File: src/rtl/load_sched_pkg.sv
// rtl/load_sched_pkg.sv - shared types and defaults for the program-load scheduler
// Purpose : state encoding, default timing constants and counter width helper
//           used by load_scheduler and sched_timer.
// Contents: sched_state_t, DEF_TIMEOUT/DEF_DWELL/DEF_GAP, cnt_width(), CNT_W
package load_sched_pkg;

  typedef enum logic [2:0] {IDLE, ARM, DWELL, RELEASE, ERR} sched_state_t;

  localparam int DEF_TIMEOUT = 4096;
  localparam int DEF_DWELL   = 1_000_000;
  localparam int DEF_GAP     = 4;

  // Counter only ever reaches (limit-1), so clog2 of the largest limit suffices.
  function automatic int cnt_width(input int a, input int b, input int c);
    int m;
    m = a;
    if (b > m) m = b;
    if (c > m) m = c;
    return (m < 2) ? 1 : $clog2(m);
  endfunction

  localparam int CNT_W = cnt_width(DEF_TIMEOUT, DEF_DWELL, DEF_GAP);

endpackage

File: src/rtl/sched_timer.sv
// rtl/sched_timer.sv - shared cycle counter with terminal-count compare
// Purpose : up-counter cleared on every scheduler state entry; o_tc flags
//           that the count equals the terminal value chosen by the caller.
// Ports   : i_clk, i_rst (sync, active-high), i_clr (sync clear), i_en (count),
//           i_term [CNT_W] terminal value, o_tc terminal-count flag
module sched_timer
  import load_sched_pkg::*;
#(
  parameter int CNT_W = 8
) (
  input  logic             i_clk,
  input  logic             i_rst,
  input  logic             i_clr,
  input  logic             i_en,
  input  logic [CNT_W-1:0] i_term,
  output logic             o_tc
);

  logic [CNT_W-1:0] r_cnt;

  always_ff @(posedge i_clk) begin
    if (i_rst || i_clr) begin
      r_cnt <= '0;
    end else if (i_en) begin
      r_cnt <= r_cnt + CNT_W'(1);
    end
  end

  assign o_tc = (r_cnt == i_term);

endmodule

File: src/rtl/load_scheduler.sv
// rtl/load_scheduler.sv - sequences program-slot loads for the demo program driver
// Purpose : picks a slot, raises drive, waits for load done (with watchdog),
//           holds the processor running for DWELL cycles, then drops drive for
//           GAP cycles. Optional auto-cycling over all slots when the macro
//           LOAD_SCHED_AUTO_EN is defined.
// Ports   : clk, rst (sync, active-high), start_in/stop_in/next_in (1-cycle pulses),
//           drv_done_in (driver done), drive_out (level), slot_out [SLOT_W],
//           busy_out (ARM/DWELL/RELEASE), err_out (sticky watchdog), loads_out [8]
module load_scheduler
  import load_sched_pkg::*;
#(
  parameter int NSLOTS  = 7,
  parameter int SLOT_W  = $clog2(NSLOTS),
  parameter int TIMEOUT = DEF_TIMEOUT,
  parameter int DWELL   = DEF_DWELL,
  parameter int GAP     = DEF_GAP
) (
  input  logic              clk,
  input  logic              rst,
  input  logic              start_in,
  input  logic              stop_in,
  input  logic              next_in,
  input  logic              drv_done_in,
  output logic              drive_out,
  output logic [SLOT_W-1:0] slot_out,
  output logic              busy_out,
  output logic              err_out,
  output logic [7:0]        loads_out
);

  // The DWELL parameter shadows the state name, so the state is always qualified.
  localparam sched_state_t S_DWELL = load_sched_pkg::DWELL;
  localparam int           TMR_W   = cnt_width(TIMEOUT, DWELL, GAP);

`ifdef LOAD_SCHED_AUTO_EN
  localparam bit AUTO = 1'b1;
`else
  localparam bit AUTO = 1'b0;
`endif

  sched_state_t      r_state, w_state_nxt;
  logic              r_drive, r_busy, r_err, r_stop_q, r_next_q;
  logic [SLOT_W-1:0] r_slot, w_slot_nxt;
  logic [7:0]        r_loads, w_loads_nxt;
  logic              w_err_nxt, w_stop_nxt, w_next_nxt;
  logic              w_drive_nxt, w_busy_nxt, w_tc;
  logic [TMR_W-1:0]  w_term;

  function automatic logic [SLOT_W-1:0] slot_inc(input logic [SLOT_W-1:0] s);
    return (s == SLOT_W'(NSLOTS - 1)) ? '0 : s + SLOT_W'(1);
  endfunction

  always_comb begin
    case (r_state)
      ARM:     w_term = TMR_W'(TIMEOUT - 1);
      S_DWELL: w_term = TMR_W'(DWELL - 1);
      default: w_term = TMR_W'(GAP - 1);
    endcase
  end

  sched_timer #(.CNT_W(TMR_W)) u_timer (
    .i_clk  (clk),
    .i_rst  (rst),
    .i_clr  (w_state_nxt != r_state),
    .i_en   (r_busy),
    .i_term (w_term),
    .o_tc   (w_tc)
  );

  always_comb begin
    w_state_nxt = r_state;
    w_slot_nxt  = r_slot;
    w_err_nxt   = r_err;
    w_loads_nxt = r_loads;
    w_stop_nxt  = r_stop_q;
    w_next_nxt  = r_next_q;
    case (r_state)
      IDLE: begin
        if (next_in)  w_slot_nxt  = slot_inc(r_slot);
        if (start_in) w_state_nxt = ARM;
      end
      ARM: begin
        if (stop_in) w_stop_nxt = 1'b1;
        if (next_in) w_next_nxt = 1'b1;
        // A load in flight is never cut short: done has priority over the watchdog.
        if (drv_done_in) begin
          if (r_loads != 8'hFF) w_loads_nxt = r_loads + 8'd1;
          w_state_nxt = w_stop_nxt ? RELEASE : S_DWELL;
        end else if (w_tc) begin
          // Drive drops on this edge, so a pending slot step can be applied now.
          if (w_next_nxt) w_slot_nxt = slot_inc(r_slot);
          w_state_nxt = ERR;
          w_err_nxt   = 1'b1;
          w_stop_nxt  = 1'b0;
          w_next_nxt  = 1'b0;
        end
      end
      S_DWELL: begin
        if (next_in) w_next_nxt = 1'b1;
        if (stop_in) begin
          w_stop_nxt  = 1'b1;
          w_state_nxt = RELEASE;
        end else if (w_tc) begin
          w_state_nxt = RELEASE;
        end
      end
      RELEASE: begin
        if (stop_in) w_stop_nxt = 1'b1;
        if (next_in) w_next_nxt = 1'b1;
        if (w_tc) begin
          // Manual and automatic advance merge into a single step.
          if (w_next_nxt || (AUTO && !w_stop_nxt)) w_slot_nxt = slot_inc(r_slot);
          w_state_nxt = (w_stop_nxt || !AUTO) ? IDLE : ARM;
          w_stop_nxt  = 1'b0;
          w_next_nxt  = 1'b0;
        end
      end
      ERR: begin
        if (next_in) w_slot_nxt = slot_inc(r_slot);
        if (start_in) begin
          w_state_nxt = ARM;
          w_err_nxt   = 1'b0;
        end
      end
      default: w_state_nxt = IDLE;
    endcase
    w_drive_nxt = (w_state_nxt == ARM) || (w_state_nxt == S_DWELL);
    w_busy_nxt  = w_drive_nxt || (w_state_nxt == RELEASE);
  end

  always_ff @(posedge clk) begin
    if (rst) begin
      r_state  <= IDLE;
      r_slot   <= '0;
      r_drive  <= 1'b0;
      r_busy   <= 1'b0;
      r_err    <= 1'b0;
      r_loads  <= '0;
      r_stop_q <= 1'b0;
      r_next_q <= 1'b0;
    end else begin
      r_state  <= w_state_nxt;
      r_slot   <= w_slot_nxt;
      r_drive  <= w_drive_nxt;
      r_busy   <= w_busy_nxt;
      r_err    <= w_err_nxt;
      r_loads  <= w_loads_nxt;
      r_stop_q <= w_stop_nxt;
      r_next_q <= w_next_nxt;
    end
  end

  assign drive_out = r_drive;
  assign slot_out  = r_slot;
  assign busy_out  = r_busy;
  assign err_out   = r_err;
  assign loads_out = r_loads;

endmodule
File: config.mk
export PLATFORM = asap7
export DESIGN_NAME = load_scheduler
export DESIGN_NICKNAME = d
export VERILOG_FILES = /design/src/rtl/load_sched_pkg.sv /design/src/rtl/sched_timer.sv /design/src/rtl/load_scheduler.sv
export SDC_FILE = /design/constraint.sdc
export NUM_CORES = 1
export LEC_CHECK = 0
export BUFFER_PORTS_ARGS = -buffer_cell BUFx2_ASAP7_75t_R
export CORE_AREA = 1 1 9.9 10.1
export CORNER = BC
export DETAILED_ROUTE_END_ITERATION = 7
export DIE_AREA = 0 0 10.9 11.1
export PLACE_DENSITY_LB_ADDON = 0.1
export SETUP_SLACK_MARGIN = 15.0
export SYNTH_ARGS = -nofsm -noshare
export SYNTH_HDL_FRONTEND = slang
export SYNTH_SLANG_ARGS = --single-unit
File: constraint.sdc
# times in ps, capacitances in fF
create_clock -name clk -period 440 [get_ports clk]
set_input_delay 132 -clock clk [delete_from_list [all_inputs] [get_ports clk]]
set_output_delay 132 -clock clk [all_outputs]
set_load 1 [all_outputs]
File: asap7_excerpts/config.mk
# Some lines of asap7/config.mk
# A value set with ?= is a default, which the design's own settings replace.
export DONT_USE_CELLS          = *x1p*_ASAP7* *xp*_ASAP7*
export DONT_USE_CELLS          += SDF* ICG*
export IO_PLACER_H             ?= M4
export IO_PLACER_V             ?= M5
export MIN_ROUTING_LAYER       ?= M2
export MIN_CLK_ROUTING_LAYER   ?= M4
export MAX_ROUTING_LAYER       ?= M7
File: asap7_excerpts/tech.lef
# Some lines of asap7/lef/asap7_tech_1x_201209.lef
LAYER M2
  TYPE ROUTING ;
  DIRECTION HORIZONTAL ;
  WIDTH 0.018 ;
  PITCH 0.045 0.036 ;
END M2
LAYER M3
  TYPE ROUTING ;
  DIRECTION VERTICAL ;
  PITCH 0.036 ;
  WIDTH 0.018 ;
END M3
LAYER M4
  TYPE ROUTING ;
  DIRECTION HORIZONTAL ;
  PITCH 0.048 ;
  WIDTH 0.024 ;
END M4
LAYER M5
  TYPE ROUTING ;
  DIRECTION VERTICAL ;
  PITCH 0.048 ;
  WIDTH 0.024 ;
END M5
LAYER M6
  TYPE ROUTING ;
  DIRECTION HORIZONTAL ;
  PITCH 0.064 ;
  WIDTH 0.032 ;
END M6
LAYER M7
  TYPE ROUTING ;
  DIRECTION VERTICAL ;
  PITCH 0.064 ;
  WIDTH 0.032 ;
  TYPE ROUTING ;
  DIRECTION VERTICAL ;
END M7
# Some lines of asap7/lef/asap7sc7p5t_28_R_1x_220121a.lef
SITE asap7sc7p5t
  CLASS CORE ;
  SIZE 0.054 BY 0.270 ;
END asap7sc7p5t
File: asap7_excerpts/setRC.tcl
# Some lines of asap7/setRC.tcl
# Resistance in kohm and capacitance in fF, per um of wire. Final timing uses extracted values instead.
set_layer_rc -layer M2 -resistance 4.62311E-02 -capacitance 1.84542E-01
set_layer_rc -layer M3 -resistance 3.63251E-02 -capacitance 1.53955E-01
set_layer_rc -layer M4 -resistance 2.03083E-02 -capacitance 1.89434E-01
set_layer_rc -layer M5 -resistance 1.93005E-02 -capacitance 1.71593E-01
set_layer_rc -layer M6 -resistance 1.18619E-02 -capacitance 1.76146E-01
set_layer_rc -layer M7 -resistance 1.25311E-02 -capacitance 1.47030E-01
set_wire_rc -signal -resistance 3.23151E-02 -capacitance 1.73323E-01
set_wire_rc -clock -resistance 5.13971E-02 -capacitance 1.44549E-01
File: asap7_excerpts/cells.lib
/* An excerpt, not the whole library; the values are those that the flow read. It holds, for a
   selection of cell families, the type with the most instances after synthesis (run 1). It also
   covers part of the worst setup path after synthesis (run 1). Some of that path's arcs have their
   delay table, with only the index points near the path's slews and loads. The other tables are
   samples, cut to their first index points. Units and nominal conditions, the same in each file,
   are given once. Everything else is left out. */
/* asap7/lib/NLDM/asap7sc7p5t_INVBUF_RVT_FF_nldm_220122.lib.gz */
library (asap7sc7p5t_INVBUF_RVT_FF_nldm_211120) {
  delay_model : table_lookup;
  capacitive_load_unit (1,ff);
  leakage_power_unit : "1pW";
  time_unit : "1ps";
  voltage_unit : "1V";
  nom_temperature : 0;
  nom_voltage : 0.77;
  operating_conditions (PVT_0P77V_0C) {
    process : 1;
    temperature : 0;
    voltage : 0.77;
  }
  lu_table_template (delay_template_7x7_x1) {
    variable_1 : input_net_transition;
    variable_2 : total_output_net_capacitance;
  }
  cell (INVx1_ASAP7_75t_R) {
    area : 0.04374;
    leakage_power () {
      value : 32.6162;
    }
    pin (Y) {
      direction : output;
      function : "!A";
      max_capacitance : 46.08;
      timing () {
        related_pin : "A";
        timing_sense : negative_unate;
        timing_type : combinational;
        cell_fall (delay_template_7x7_x1) {
          index_1 ("5, 10");
          index_2 ("0.72, 1.44");
          values ( \
            "4.69356, 6.37879", \
            "5.91043, 7.93671" \
          );
        }
      }
    }
    pin (A) {
      direction : input;
      capacitance : 0.683716;
      rise_capacitance : 0.683678;
      fall_capacitance : 0.683716;
    }
  }
}
/* asap7/lib/NLDM/asap7sc7p5t_SIMPLE_RVT_FF_nldm_211120.lib.gz */
library (asap7sc7p5t_SIMPLE_RVT_FF_nldm_250407) {
  lu_table_template (delay_template_7x7) {
    variable_1 : input_net_transition;
    variable_2 : total_output_net_capacitance;
  }
  cell (AND2x2_ASAP7_75t_R) {
    area : 0.08748;
    pin (Y) {
      direction : output;
      function : "(A * B)";
      max_capacitance : 92.16;
      timing () {
        related_pin : "B";
        timing_sense : positive_unate;
        timing_type : combinational;
        cell_rise (delay_template_7x7) {
          index_1 ("5, 10");
          index_2 ("1.44, 2.88, 5.76");
          values ( \
            "14.5526, 17.064, 21.3821", \
            "16.0074, 18.5079, 22.8394" \
          );
        }
      }
    }
    pin (A) {
      direction : input;
      capacitance : 0.565527;
      rise_capacitance : 0.565527;
      fall_capacitance : 0.554236;
    }
    pin (B) {
      direction : input;
      capacitance : 0.577011;
      rise_capacitance : 0.576139;
      fall_capacitance : 0.577011;
    }
  }
  cell (NAND2x1_ASAP7_75t_R) {
    area : 0.08748;
    cell_leakage_power : 73.0228;
    leakage_power () {
      value : 73.0228;
    }
    pin (Y) {
      direction : output;
      function : "(!A) + (!B)";
      max_capacitance : 46.08;
    }
    pin (A) {
      direction : input;
      capacitance : 1.07898;
      rise_capacitance : 1.07898;
      fall_capacitance : 1.04531;
    }
    pin (B) {
      direction : input;
      capacitance : 1.08055;
      rise_capacitance : 1.07894;
      fall_capacitance : 1.08055;
    }
  }
  cell (OR3x1_ASAP7_75t_R) {
    area : 0.08748;
    pin (Y) {
      direction : output;
      function : "(A) + (B) + (C)";
      max_capacitance : 46.08;
      timing () {
        related_pin : "B";
        timing_sense : positive_unate;
        timing_type : combinational;
        cell_fall (delay_template_7x7) {
          index_1 ("20, 40");
          index_2 ("2.88, 5.76, 11.52");
          values ( \
            "29.2927, 36.6892, 50.3726", \
            "33.0291, 40.5594, 54.3197" \
          );
        }
      }
      timing () {
        related_pin : "C";
        timing_sense : positive_unate;
        timing_type : combinational;
        cell_fall (delay_template_7x7) {
          index_1 ("10, 20, 40");
          index_2 ("0.72, 1.44, 2.88, 5.76");
          values ( \
            "20.6325, 23.1986, 27.4568, 34.8433", \
            "22.3352, 24.8895, 29.1497, 36.5426", \
            "24.8863, 27.5249, 31.9081, 39.4055" \
          );
        }
      }
    }
    pin (A) {
      direction : input;
      capacitance : 0.653695;
      rise_capacitance : 0.653695;
      fall_capacitance : 0.652467;
    }
    pin (B) {
      direction : input;
      capacitance : 0.613187;
      rise_capacitance : 0.60146;
      fall_capacitance : 0.613187;
    }
    pin (C) {
      direction : input;
      capacitance : 0.646268;
      rise_capacitance : 0.633163;
      fall_capacitance : 0.646268;
    }
  }
  cell (OR4x1_ASAP7_75t_R) {
    area : 0.10206;
    pin (Y) {
      direction : output;
      function : "(A) + (B) + (C) + (D)";
      max_capacitance : 46.08;
      timing () {
        related_pin : "D";
        timing_sense : positive_unate;
        timing_type : combinational;
        cell_fall (delay_template_7x7) {
          index_1 ("5, 10, 20");
          index_2 ("1.44, 2.88, 5.76, 11.52");
          values ( \
            "28.3551, 33.0621, 40.9857, 55.1036", \
            "29.148, 33.85, 41.7729, 55.8902", \
            "30.6621, 35.3639, 43.2724, 57.4055" \
          );
        }
      }
    }
    pin (A) {
      direction : input;
      capacitance : 0.65693;
      rise_capacitance : 0.65693;
      fall_capacitance : 0.65538;
    }
    pin (B) {
      direction : input;
      capacitance : 0.613645;
      rise_capacitance : 0.602144;
      fall_capacitance : 0.613645;
    }
    pin (C) {
      direction : input;
      capacitance : 0.612334;
      rise_capacitance : 0.599666;
      fall_capacitance : 0.612334;
    }
    pin (D) {
      direction : input;
      capacitance : 0.630443;
      rise_capacitance : 0.61667;
      fall_capacitance : 0.630443;
    }
  }
  cell (XNOR2x2_ASAP7_75t_R) {
    area : 0.16038;
    pin (Y) {
      direction : output;
      function : "(A * B) + (!A * !B)";
      max_capacitance : 92.16;
      timing () {
        related_pin : "B";
        timing_sense : non_unate;
        timing_type : combinational;
        cell_rise (delay_template_7x7) {
          index_1 ("5, 10");
          index_2 ("1.44, 2.88");
          values ( \
            "20.2804, 22.5535", \
            "21.748, 24.0141" \
          );
        }
      }
    }
    pin (A) {
      direction : input;
      capacitance : 1.08224;
      rise_capacitance : 1.07583;
      fall_capacitance : 1.08224;
    }
    pin (B) {
      direction : input;
      capacitance : 1.01434;
      rise_capacitance : 1.01434;
      fall_capacitance : 0.918217;
    }
  }
}
/* asap7/lib/NLDM/asap7sc7p5t_SEQ_RVT_FF_nldm_220123.lib */
library (asap7sc7p5t_SEQ_RVT_FF_nldm_220123) {
  power_lut_template (passive_power_template_7x1) {
    variable_1 : input_transition_time;
  }
  cell (DFFHQNx1_ASAP7_75t_R) {
    area : 0.2916;
    leakage_power () {
      value : 150.698;
    }
    pin (QN) {
      direction : output;
      function : "IQN";
      max_capacitance : 46.08;
    }
    pin (CLK) {
      direction : input;
      capacitance : 0.52201;
      rise_capacitance : 0.517449;
      fall_capacitance : 0.52201;
      internal_power () {
        when : "(!D * !QN)";
        fall_power (passive_power_template_7x1) {
          index_1 ("5, 10");
          values ( \
            "0.729938, 0.724046" \
          );
        }
      }
    }
    pin (D) {
      direction : input;
      capacitance : 0.62135;
      rise_capacitance : 0.62135;
      fall_capacitance : 0.619256;
    }
    ff (IQN,IQNN) {
      clocked_on : "CLK";
      next_state : "!D";
    }
  }
}
Use of the excerpt's cells after synthesis (run 1)
{ "synth_cell_usage": {"columns": ["lib_cell", "count", "area_um2"], "rows": [
  ["DFFHQNx1", 39, 11.372],
  ["INVx1", 25, 1.094],
  ["NAND2x1", 20, 1.750],
  ["OR3x1", 14, 1.225],
  ["OR4x1", 6, 0.612],
  ["AND2x2", 6, 0.525],
  ["XNOR2x2", 5, 0.802],
  ["types not in the excerpt (23)", 124, 13.457],
  ["total", 239, 30.837]
]} }

Worst setup path after synthesis (run 1), arc by arc
No wires, ideal clock.
{ "synth_path_start": {"path_kind": "input to register", "port_arrival_ps": 132.0} }
{ "synth_arcs": {"columns": ["lib_cell", "pins", "edges", "input_transition_ps", "load_fF", "cell_delay_ps"], "rows": [
  ["INVx1", "A -> Y", "rise -> fall", 0.0, 0.63, 3.3],
  ["OR4x1", "D -> Y", "fall -> fall", 3.7, 4.53, 37.4],
  ["OR3x1", "C -> Y", "fall -> fall", 28.8, 3.31, 31.5],
  ["OR3x1", "B -> Y", "fall -> fall", 21.3, 2.90, 29.6],
  ["OR3x1", "C -> Y", "fall -> fall", 19.3, 0.92, 22.9],
  ["XNOR2x2", "B -> Y", "fall -> rise", 9.9, 0.58, 20.4],
  ["AND2x2", "B -> Y", "rise -> rise", 6.5, 0.62, 13.6]
]} }
{ "synth_path_end": {"arrival_time_ps": 290.6, "required_time_ps": 425.0, "setup_slack_ps": 134.4} }

==> metrics.txt, run 1 <==
# TYPE chip_impl_metric gauge
chip_impl_metric{name="maxSlewHeadroom",unit=""} 0.703
chip_impl_metric{name="yosysTopAreaCellShare",unit=""} 0.369
chip_impl_metric{name="area_growth",unit="%"} 10.9
chip_impl_metric{name="h-tree-depth",unit=""} 2
chip_impl_metric{name="avgViaCountPerCell",unit=""} 6.73
chip_impl_metric{name="drt_pass1_iterations",unit=""} 3
chip_impl_metric{name="final_min_period",unit="ps"} 292
chip_impl_metric{name="die_h",unit="µm"} 11.1
chip_impl_metric{name="final_design_area_no_fill",unit="µm²"} 34.2
chip_impl_metric{name="vias_in_the_first_global_route",unit=""} 1969
chip_impl_metric{name="detail_route.wl_per_cell",unit="µm"} 1.68
chip_impl_info{name="crit-reg2reg-launch",value="r_state[2]"} 1
chip_impl_metric{name="syn-num-nets",unit=""} 245
chip_impl_metric{name="ant_nets",unit=""} 0
chip_impl_metric{name="synth_warnings",unit=""} 1
chip_impl_metric{name="syn_area_per_cell",unit="µm²"} 0.129
chip_impl_info{name="main_area_contributors_after_synthesis",value="DFFHQNx1_ASAP7_75t_R 37%, AND4x1_ASAP7_75t_R 6.3%, NAND2x1_ASAP7_75t_R 5.7%, OR3x1_ASAP7_75t_R 4.0%, NOR2x1_ASAP7_75t_R 3.7%"} 1
chip_impl_metric{name="die_area",unit="µm²"} 121
chip_impl_metric{name="path_max_fanout",unit=""} 16
chip_impl_metric{name="synthesized_area",unit="µm²"} 30.8
chip_impl_metric{name="report.final.slew_viol_count",unit=""} 0
chip_impl_metric{name="grtUsageTotal",unit=""} 0.0566
chip_impl_metric{name="design.final.nets",unit=""} 261
chip_impl_metric{name="dpl_worst_slack",unit="ps"} 111
chip_impl_metric{name="placementRows",unit=""} 33
chip_impl_metric{name="cts_setup_buffers",unit=""} 0
chip_impl_info{name="crit_path_start_kind",value="flop"} 1
chip_impl_metric{name="core_region_area",unit="µm²"} 78.9
chip_impl_metric{name="worstMarginPinSlew",unit="ps"} 95.1
chip_impl_info{name="worst_hold_path_type",value="flop to flop"} 1
chip_impl_info{name="crit_path_end_kind",value="flop"} 1
chip_impl_metric{name="detailroute.via_count",unit=""} 2167
chip_impl_metric{name="syn_inst",unit=""} 239
chip_impl_metric{name="wire_length_of_the_first_global_routing_pass",unit="µm"} 896
chip_impl_metric{name="share_of_post_route_cells_with_drive_strength_above_1",unit=""} 0.273
chip_impl_metric{name="grt_remaining_overflow",unit=""} 0
chip_impl_info{name="ctsRootBufferMaster",value="BUFx2_ASAP7_75t_R"} 1
chip_impl_metric{name="dp_hpwl",unit="µm"} 386
chip_impl_metric{name="leakagePower",unit="nW"} 19.6
chip_impl_info{name="synth-main-ff-cell",value="DFFHQNx1_ASAP7_75t_R"} 1
chip_impl_metric{name="placement.cell_area",unit="µm²"} 33.4
chip_impl_metric{name="gp_routability_congestion",unit=""} 0.517
chip_impl_metric{name="max_cap_viol_count",unit=""} 0
chip_impl_info{name="synth_largest_area_cell",value="DFFHQNx1_ASAP7_75t_R"} 1
chip_impl_metric{name="die_w",unit="µm"} 10.9
chip_impl_metric{name="synth_seq_cells",unit=""} 39
chip_impl_metric{name="grt_start_max_net_pins",unit=""} 17
chip_impl_metric{name="synth.distinct_cells",unit=""} 30
chip_impl_metric{name="clk_pin_slew_worst_paths",unit="ps"} 29
chip_impl_metric{name="insertion_delay",unit="ps"} 41
chip_impl_metric{name="timing.hold.ws",unit="ps"} 42.7
chip_impl_metric{name="drtIter0Drc",unit=""} 40
chip_impl_metric{name="setup_viol",unit=""} 0
chip_impl_metric{name="total_routed_wirelength",unit="µm"} 542
chip_impl_metric{name="hold_buffers",unit=""} 0
chip_impl_metric{name="filler_cell_count",unit=""} 426
chip_impl_metric{name="fin_setup_tns",unit="ps"} 0
chip_impl_info{name="rsz0062_at_grt",value="no"} 1
chip_impl_metric{name="postCtsResizedCells",unit=""} 0
chip_impl_info{name="cp_launch_point",value="r_state[2]"} 1
chip_impl_info{name="worstSetupPathType",value="flop to flop"} 1
chip_impl_metric{name="hold_path_cell_cnt",unit=""} 1
chip_impl_info{name="cts_tree",value="done"} 1
chip_impl_info{name="synth_commonest_cells",value="39 x DFFHQNx1_ASAP7_75t_R, 25 x INVx1_ASAP7_75t_R, 20 x NAND2x1_ASAP7_75t_R, 19 x AND4x1_ASAP7_75t_R, 14 x OR3x1_ASAP7_75t_R"} 1
chip_impl_metric{name="cts_made_buffers",unit=""} 5
chip_impl_metric{name="proportion_of_register_bits_with_asynchronous_set_or_reset_after_synthesis",unit=""} 0
chip_impl_metric{name="crit_arrival",unit="ps"} 325
chip_impl_metric{name="fmax",unit="MHz"} 3420
chip_impl_metric{name="p_total",unit="µW"} 284
chip_impl_metric{name="portBuffers",unit=""} 19
chip_impl_metric{name="fin_skew",unit="ps"} 4.23
chip_impl_info{name="hold_path.startpoint",value="loads_out[7]"} 1
chip_impl_metric{name="critical_path_rt",unit="ps"} 472
chip_impl_metric{name="initial_cell_density_of_the_core",unit=""} 0.391
chip_impl_metric{name="timing.final.hold_violations",unit=""} 0
chip_impl_metric{name="maximum_number_of_buffers_from_clock_root_to_sink",unit=""} 2
chip_impl_metric{name="r2r.worst_path.cells",unit=""} 7
chip_impl_metric{name="setup_ws_post_layout",unit="ps"} 148
chip_impl_metric{name="synth_sequential_area_ratio",unit=""} 0.369
chip_impl_metric{name="power_per_cell_area",unit="nW/µm²"} 8300
chip_impl_info{name="synth_most_common_cell",value="DFFHQNx1_ASAP7_75t_R"} 1
chip_impl_metric{name="drc",unit=""} 0
chip_impl_metric{name="clock_sinks",unit=""} 39
chip_impl_metric{name="io_pins",unit=""} 20
chip_impl_metric{name="timing.final.crit_share",unit=""} 0.665
chip_impl_info{name="outcome",value="finished, final reports clean"} 1
chip_impl_metric{name="peakVddDrop",unit="mV"} 1.70
chip_impl_metric{name="antennaDiodeCount",unit=""} 0
state kept, by name (all words and copies together) (netlist names):
name and cells:
busy_out 1, loads_out 8, err_out 1, u_timer.r_cnt 20, drive_out 1, r_state 3
r_stop_q 1, slot_out 3, r_next_q 1
metrics by stage:
step | cells | utilization
after floorplan | 239 | -
after global placement | 314 | 0.424
after detailed placement | 314 | 0.424
after CTS | 322 | 0.433
after global routing | 322 | 0.433
final | 322 | 0.433
where the power goes:
part,switching [mW],internal (mW)
combinational,0.0277,0.0235
clock,0.0480,0.0375
sequential,0.00721,0.140
total,0.0829,0.201
logic make-up after synthesis:
group | synth area share
and+or+nand+nor | 0.343
AOI/OAI and AO/OA | 0.180
DFF | 0.369
buffers and inverters | 0.0610
xor gates and xnor gates | 0.0478
area by class of cell:
cell class                 instances  area (µm²)  area share
clock buffer                       7       0.714      0.0209
clock inverter                     1      0.0729     0.00213
inverter                          26        1.15      0.0337
multi-input combinational        164        17.6       0.514
sequential                        39        11.4       0.332
tap                               66        1.92      0.0563
timing repair buffer              19        1.39      0.0405
placed cells by master (no fill, tap or decap), drive strengths merged:
cell type / instances
OAI21: 6
BUF: 26
NOR3: 5
AO31: 1
AOI22: 2
AO21: 11
OA221: 1
OR3: 15
AND3: 8
AO22: 1
OR2: 7
OR4: 6
XOR2: 2
AOI21: 6
AND2: 6
NAND2: 20
INV: 27
OA211: 7
OA31: 3
XNOR2: 7
OR5: 3
AND4: 20
DFFHQN: 39
OA21: 8
NOR2: 13
AND5: 6
worst max-delay path: stages (launching register included):
cell and delay [ps]:
DFFHQNx1_ASAP7_75t_R 68, INVx1_ASAP7_75t_R 40, OA31x2_ASAP7_75t_R 30, AO22x1_ASAP7_75t_R 25
AO31x2_ASAP7_75t_R 17, AO21x1_ASAP7_75t_R 17, NAND2x1_ASAP7_75t_R 44, AND4x2_ASAP7_75t_R 39
per-layer routing:
layer | GRT usage | vias to the layer above | wire, µm
M3 | 0.113 | 83 | 262
M7 | 0 | - | 0
M5 | 0.0156 | 0 | 13
M6 | 0 | 0 | 0
M4 | 0.0184 | 17 | 31
M2 | 0.128 | 1188 | 235
M1 | - | 879 | -
worst paths after layout:
kind | slack [ps] | endpoint
min reg2reg | 43 | loads_out[7]
max | 148 | u_timer.r_cnt[15]
min | 43 | loads_out[7]
max reg2reg | 148 | u_timer.r_cnt[15]
(Power assumes the default switching activity.)
==> run 2: changes to the inputs <==
- clock period: 440 -> 295 ps (I/O delays scaled with it)
==> run 2 against run 1 <==
  * Global-route usage up 0.17 points
  * Die area unchanged
  * Total power up 64%
  * Count of clock-buffer cells in the layout up 1
  * Highest routed layer unchanged
  * Largest power group unchanged
==> metrics.txt, run 2 (same netlist as run 1, synthesis figures left out) <==
# TYPE chip_impl_metric gauge
chip_impl_metric{name="die_area",unit="µm²"} 121
chip_impl_metric{name="ant_nets",unit=""} 0
chip_impl_info{name="worst_hold_path_type",value="flop to flop"} 1
chip_impl_metric{name="detailroute.via_count",unit=""} 2115
chip_impl_info{name="crit_path_start_kind",value="flop"} 1
chip_impl_metric{name="vias_in_the_first_global_route",unit=""} 2054
chip_impl_info{name="largest_register",value="u_timer.r_cnt"} 1
chip_impl_metric{name="dp_hpwl",unit="µm"} 405
chip_impl_metric{name="clock_sinks",unit=""} 39
chip_impl_metric{name="largest_register_ffs",unit=""} 20
chip_impl_info{name="rsz0062_at_grt",value="no"} 1
chip_impl_metric{name="design.final.nets",unit=""} 268
chip_impl_metric{name="grtUsageTotal",unit=""} 0.0584
chip_impl_metric{name="drt_pass1_iterations",unit=""} 3
chip_impl_metric{name="postCtsResizedCells",unit=""} 0
chip_impl_metric{name="cell_internal_pwr",unit="µW"} 344
chip_impl_metric{name="power_per_cell_area",unit="nW/µm²"} 13300
chip_impl_metric{name="grt_remaining_overflow",unit=""} 0
chip_impl_metric{name="total_routed_wirelength",unit="µm"} 551
chip_impl_metric{name="critical_path_rt",unit="ps"} 326
chip_impl_info{name="cts_tree",value="done"} 1
chip_impl_metric{name="report.final.slew_viol_count",unit=""} 0
chip_impl_metric{name="routedLengthm2",unit="µm"} 250
chip_impl_info{name="crit_path_end_kind",value="flop"} 1
chip_impl_metric{name="h-tree-depth",unit=""} 2
chip_impl_metric{name="portBuffers",unit=""} 19
chip_impl_metric{name="detail_route.wl_per_cell",unit="µm"} 1.67
chip_impl_metric{name="final_core_utilization",unit=""} 0.445
chip_impl_metric{name="fmax",unit="MHz"} 3700
chip_impl_info{name="commonest_non_fill_non_tap_cell_in_the_layout",value="DFFHQNx1_ASAP7_75t_R"} 1
chip_impl_metric{name="worstMarginPinSlew",unit="ps"} 84.1
chip_impl_info{name="cp_slowest_cell",value="DFFHQNx1_ASAP7_75t_R"} 1
chip_impl_metric{name="antennaDiodeCount",unit=""} 0
chip_impl_metric{name="insertion_delay",unit="ps"} 40
chip_impl_metric{name="setup_viol",unit=""} 0
chip_impl_info{name="crit_path_cell_trace",value="OR4x1 -> OR5x1 -> OR3x2 -> OR3x1 -> OR4x1 -> XNOR2x1 -> NOR2x1"} 1
chip_impl_metric{name="die_h",unit="µm"} 11.1
chip_impl_metric{name="initial_cell_density_of_the_core",unit=""} 0.391
chip_impl_metric{name="fin_setup_tns",unit="ps"} 0
chip_impl_info{name="outcome",value="finished, final reports clean"} 1
chip_impl_metric{name="grt_start_max_net_pins",unit=""} 17
chip_impl_metric{name="cts_setup_buffers",unit=""} 0
chip_impl_metric{name="wire_length_of_the_first_global_routing_pass",unit="µm"} 924
chip_impl_metric{name="timing.final.crit_share",unit=""} 0.916
chip_impl_metric{name="io_pins",unit=""} 20
chip_impl_metric{name="placementRows",unit=""} 33
chip_impl_metric{name="clk_pin_slew_worst_paths",unit="ps"} 28
chip_impl_metric{name="core_region_area",unit="µm²"} 78.9
chip_impl_metric{name="crit_arrival",unit="ps"} 301
chip_impl_metric{name="peakVddDrop",unit="mV"} 4.28
chip_impl_metric{name="maxSlewHeadroom",unit=""} 0.737
chip_impl_metric{name="leakagePower",unit="nW"} 20.7
chip_impl_metric{name="path_max_fanout",unit=""} 5
chip_impl_metric{name="net-switching-power",unit="µW"} 123
chip_impl_metric{name="final_min_period",unit="ps"} 270
chip_impl_info{name="most_frequent_cells_in_the_layout",value="39 x DFFHQNx1_ASAP7_75t_R, 25 x INVx1_ASAP7_75t_R, 25 x BUFx2_ASAP7_75t_R"} 1
chip_impl_metric{name="share_of_post_route_cells_with_drive_strength_above_1",unit=""} 0.293
chip_impl_metric{name="area_growth",unit="%"} 13.9
chip_impl_metric{name="placement.cell_area",unit="µm²"} 34.0
chip_impl_info{name="path_common_cell",value="OR4x1_ASAP7_75t_R"} 1
chip_impl_metric{name="routed-wl-m4",unit="µm"} 19
chip_impl_metric{name="critPathMaxStageDelay",unit="ps"} 51
chip_impl_metric{name="drc",unit=""} 0
chip_impl_metric{name="hold_buffers",unit=""} 0
chip_impl_metric{name="maximum_number_of_buffers_from_clock_root_to_sink",unit=""} 2
chip_impl_info{name="worstSetupPathType",value="flop to flop"} 1
chip_impl_metric{name="die_w",unit="µm"} 10.9
chip_impl_metric{name="avgViaCountPerCell",unit=""} 6.43
chip_impl_metric{name="cts_made_buffers",unit=""} 5
chip_impl_metric{name="fin_skew",unit="ps"} 3.69
chip_impl_metric{name="gp_routability_congestion",unit=""} 0.507
chip_impl_metric{name="clock_share_of_power",unit=""} 0.354
chip_impl_info{name="ctsRootBufferMaster",value="BUFx2_ASAP7_75t_R"} 1
chip_impl_metric{name="p_sw_frac",unit=""} 0.263
chip_impl_metric{name="share_seq_of_total_power",unit=""} 0.460
chip_impl_metric{name="comb_power_share",unit=""} 0.186
chip_impl_metric{name="timing.final.hold_violations",unit=""} 0
chip_impl_metric{name="final_design_area_no_fill",unit="µm²"} 35.1
chip_impl_metric{name="max_cap_viol_count",unit=""} 0
chip_impl_metric{name="m3_routed_wirelength",unit="µm"} 266
chip_impl_metric{name="drtIter0Drc",unit=""} 16
[run 2: cell count changes in the layout (fill, tap and decap cells not counted), sizes merged]
cell / previous run / this run
INV: 27 / 26
BUF: 26 / 34
[run 2: area by class of cell]
cell class	count	area (µm²)
fill	411	43.8
multi-input combinational	164	17.6
sequential	39	11.4
timing repair buffer	26	2.00
tap	66	1.92
inverter	26	1.15
clock buffer	8	1.11
[run 2: worst paths after layout]
path | from | endpoint | slack, ps | depth (start not counted)
worst min register to register | loads_out[7] | loads_out[7] | 43 | 1
worst max register to register | u_timer.r_cnt[1] | u_timer.r_cnt[19] | 25 | 7
worst min-delay path | loads_out[7] | loads_out[7] | 43 | 1
worst max-delay path | u_timer.r_cnt[1] | u_timer.r_cnt[19] | 25 | 7
[run 2: power by group through the flow]
stage          Sequential (mW)  Clock (mW)  Combinational, mW
2_1_floorplan            0.223           0             0.0706
3_3_place_gp             0.222           0             0.0876
3_5_place_dp             0.222           0             0.0870
4_1_cts                  0.214       0.168             0.0876
5_1_grt                  0.215       0.174             0.0918
6_report                 0.214       0.165             0.0868
[run 2: layer usage]
layer | GRT usage | share of wire | up-vias
M1 | - | - | 892
M2 | 0.137 | 0.45 | 1152
M3 | 0.114 | 0.48 | 55
M4 | 0.0154 | 0.034 | 16
M5 | 0.0167 | 0.025 | 0
M6 | 0 | 0 | 0
M7 | 0 | 0 | -
[run 2: worst max-delay path: cells and delay by family, from the launching register on]
kind          cells  cell delay (ps)
flops             1               51
xor+xnor          1               18
simple gates      6              191
[run 2: metrics by stage]
stage                     power (mW)  worst slack (ps)  hold WS [ps]  cells
final                          0.466              24.6          43.0    329
after global routing           0.481              16.7          45.9    329
after CTS                      0.470              25.2          43.5    329
after detailed placement       0.309              22.8          42.2    321
after global placement         0.310              24.1          42.2    321
after floorplan                0.294              32.1          40.3    239
==> run 3: changes to the inputs <==
- MAX_ROUTING_LAYER: not set -> M5
==> run 3 against run 2 <==
  * Fmax barely moved
  * Critical path depth stayed put
  * Sequential cell count stayed put
==> metrics.txt, run 3 (same netlist as run 1, synthesis figures left out) <==
# TYPE chip_impl_metric gauge
chip_impl_metric{name="final_min_period",unit="ps"} 270
chip_impl_metric{name="clk_pin_slew_worst_paths",unit="ps"} 29
chip_impl_metric{name="core_region_area",unit="µm²"} 78.9
chip_impl_metric{name="net-switching-power",unit="µW"} 122
chip_impl_metric{name="timing.final.hold_violations",unit=""} 0
chip_impl_metric{name="die_h",unit="µm"} 11.1
chip_impl_metric{name="drc",unit=""} 0
chip_impl_metric{name="dp_hpwl",unit="µm"} 407
chip_impl_metric{name="design.final.nets",unit=""} 268
chip_impl_metric{name="vias_in_the_first_global_route",unit=""} 2023
chip_impl_metric{name="critPathMaxStageDelay",unit="ps"} 51
chip_impl_metric{name="final_core_utilization",unit=""} 0.439
chip_impl_metric{name="timing.final.crit_share",unit=""} 0.916
chip_impl_info{name="worstSetupPathType",value="flop to flop"} 1
chip_impl_metric{name="worstMarginPinSlew",unit="ps"} 88.5
chip_impl_metric{name="clock_sinks",unit=""} 39
chip_impl_metric{name="portBuffers",unit=""} 19
chip_impl_info{name="rsz0062_at_grt",value="no"} 1
chip_impl_metric{name="insertion_delay",unit="ps"} 40
chip_impl_metric{name="gp_routability_congestion",unit=""} 0.564
chip_impl_info{name="crit_path_end_kind",value="flop"} 1
chip_impl_metric{name="grt_start_max_net_pins",unit=""} 17
chip_impl_metric{name="setup_ws_post_layout",unit="ps"} 24.7
chip_impl_metric{name="placementRows",unit=""} 33
chip_impl_metric{name="initial_cell_density_of_the_core",unit=""} 0.391
chip_impl_metric{name="report.final.slew_viol_count",unit=""} 0
chip_impl_metric{name="h-tree-depth",unit=""} 2
chip_impl_metric{name="setup_viol",unit=""} 0
chip_impl_metric{name="largest_register_ffs",unit=""} 20
chip_impl_info{name="cts_tree",value="done"} 1
chip_impl_info{name="ctsRootBufferMaster",value="BUFx2_ASAP7_75t_R"} 1
chip_impl_metric{name="fin_skew",unit="ps"} 4.09
chip_impl_metric{name="detailroute.via_count",unit=""} 2138
chip_impl_metric{name="avgViaCountPerCell",unit=""} 6.50
chip_impl_metric{name="postCtsResizedCells",unit=""} 0
chip_impl_metric{name="crit_arrival",unit="ps"} 301
chip_impl_metric{name="drt_pass1_iterations",unit=""} 2
chip_impl_metric{name="cts_setup_buffers",unit=""} 0
chip_impl_info{name="worst_hold_path_type",value="flop to flop"} 1
chip_impl_metric{name="cell_internal_pwr",unit="µW"} 280
chip_impl_metric{name="area_growth",unit="%"} 12.2
chip_impl_metric{name="cts_made_buffers",unit=""} 5
chip_impl_metric{name="ant_nets",unit=""} 0
chip_impl_metric{name="grt_remaining_overflow",unit=""} 0
chip_impl_metric{name="peakVddDrop",unit="mV"} 2.21
chip_impl_metric{name="leakagePower",unit="nW"} 20.1
chip_impl_metric{name="die_area",unit="µm²"} 121
chip_impl_metric{name="comb_power_share",unit=""} 0.216
chip_impl_metric{name="hold_buffers",unit=""} 0
chip_impl_info{name="most_frequent_cells_in_the_layout",value="39 x DFFHQNx1_ASAP7_75t_R, 25 x INVx1_ASAP7_75t_R, 25 x BUFx2_ASAP7_75t_R"} 1
chip_impl_metric{name="io_pins",unit=""} 20
chip_impl_metric{name="detail_route.wl_per_cell",unit="µm"} 1.71
chip_impl_info{name="commonest_non_fill_non_tap_cell_in_the_layout",value="DFFHQNx1_ASAP7_75t_R"} 1
chip_impl_metric{name="critical_path_rt",unit="ps"} 326
chip_impl_metric{name="dpl_worst_slack",unit="ps"} 22.7
chip_impl_info{name="crit_path_cell_trace",value="OR4x1 -> OR5x1 -> OR3x2 -> OR3x1 -> OR3x1 -> NAND2x1 -> AND4x2"} 1
chip_impl_info{name="crit_path_start_kind",value="flop"} 1
chip_impl_info{name="largest_register",value="u_timer.r_cnt"} 1
chip_impl_metric{name="fin_setup_tns",unit="ps"} 0
chip_impl_metric{name="maximum_number_of_buffers_from_clock_root_to_sink",unit=""} 2
chip_impl_metric{name="share_seq_of_total_power",unit=""} 0.533
chip_impl_metric{name="total_routed_wirelength",unit="µm"} 563
chip_impl_metric{name="max_cap_viol_count",unit=""} 0
chip_impl_metric{name="wire_length_of_the_first_global_routing_pass",unit="µm"} 927
chip_impl_info{name="path_delay_family",value="simple AND/OR/NAND/NOR gates"} 1
chip_impl_info{name="path_common_cell",value="OR3x1_ASAP7_75t_R"} 1
chip_impl_info{name="cp_slowest_cell",value="DFFHQNx1_ASAP7_75t_R"} 1
chip_impl_metric{name="p_sw_frac",unit=""} 0.304
chip_impl_metric{name="share_of_post_route_cells_with_drive_strength_above_1",unit=""} 0.293
chip_impl_metric{name="p_total",unit="µW"} 402
chip_impl_metric{name="path_max_fanout",unit=""} 5
chip_impl_metric{name="power_per_cell_area",unit="nW/µm²"} 11600
chip_impl_metric{name="die_w",unit="µm"} 10.9
chip_impl_metric{name="clock_share_of_power",unit=""} 0.250
chip_impl_metric{name="grtUsageTotal",unit=""} 0.0760
chip_impl_metric{name="drtIter0Drc",unit=""} 18
chip_impl_metric{name="fmax",unit="MHz"} 3700
chip_impl_metric{name="worstPathBufferInverterCount",unit=""} 0
chip_impl_metric{name="antennaDiodeCount",unit=""} 0
chip_impl_info{name="outcome",value="finished, final reports clean"} 1
chip_impl_metric{name="maxSlewHeadroom",unit=""} 0.723
==> run 3: changes by cell type in the layout (fill, tap and decap cells not counted) <==
cell / change
INVx3_ASAP7_75t_R: +2
BUFx24_ASAP7_75t_R: -1
BUFx12_ASAP7_75t_R: -1
==> run 3: cell type report <==
type	count	area [µm²]
Clock buffer	6	0.437
Clock inverter	2	0.146
Fill cell	423	44.3
Inverter	26	1.15
Multi-Input combinational cell	164	17.6
Sequential cell	39	11.4
Tap cell	66	1.92
Timing Repair Buffer	26	2.00
==> run 3: power groups by stage <==
| stage | registers [mW] | clock network, mW | logic [mW] |
|---|---|---|---|
| 6_report | 0.214 | 0.101 | 0.0869 |
| 5_1_grt | 0.215 | 0.110 | 0.0913 |
| 4_1_cts | 0.214 | 0.103 | 0.0878 |
| 3_5_place_dp | 0.222 | 0 | 0.0873 |
| 3_3_place_gp | 0.222 | 0 | 0.0876 |
| 2_1_floorplan | 0.223 | 0 | 0.0706 |
==> run 3: final timing paths <==
| check | from | endpoint | slack, ps | cells after the start |
|---|---|---|---|---|
| hold reg to reg | loads_out[7] | loads_out[7] | 44 | 1 |
| setup / recovery | u_timer.r_cnt[1] | u_timer.r_cnt[15] | 25 | 7 |
| hold / removal | loads_out[7] | loads_out[7] | 44 | 1 |
| setup reg to reg | u_timer.r_cnt[1] | u_timer.r_cnt[15] | 25 | 7 |
==> run 3: stage by stage <==
| stage | area, µm² | instances | hold slack [ps] |
|---|---|---|---|
| finish | 34.6 | 329 | 43.7 |
| global route | 34.6 | 329 | 46.2 |
| CTS | 34.6 | 329 | 44.1 |
| detailed placement | 34.0 | 321 | 42.7 |
| global placement | 34.0 | 321 | 42.2 |
| floorplan | 30.8 | 239 | 40.3 |
==> run 3: metal layers <==
| metal | wire length [µm] | global-route usage | vias up | part of all wire |
|---|---|---|---|---|
| M3 | 270 | 0.114 | 66 | 0.48 |
| M2 | 254 | 0.139 | 1165 | 0.45 |
| M6 | 0 | - | 0 | 0 |
| M4 | 26 | 0.0164 | 16 | 0.046 |
| M1 | - | - | 891 | - |
| M5 | 12 | 0.0146 | 0 | 0.021 |
| M7 | 0 | - | - | 0 |
==> run 3: worst register-to-register path, stage delays in order, from the launching register on <==
cell and delay, ps:
DFFHQNx1_ASAP7_75t_R 51, OR4x1_ASAP7_75t_R 40, OR5x1_ASAP7_75t_R 45, OR3x2_ASAP7_75t_R 33, OR3x1_ASAP7_75t_R 31, OR3x1_ASAP7_75t_R 27
NAND2x1_ASAP7_75t_R 9, AND4x2_ASAP7_75t_R 26
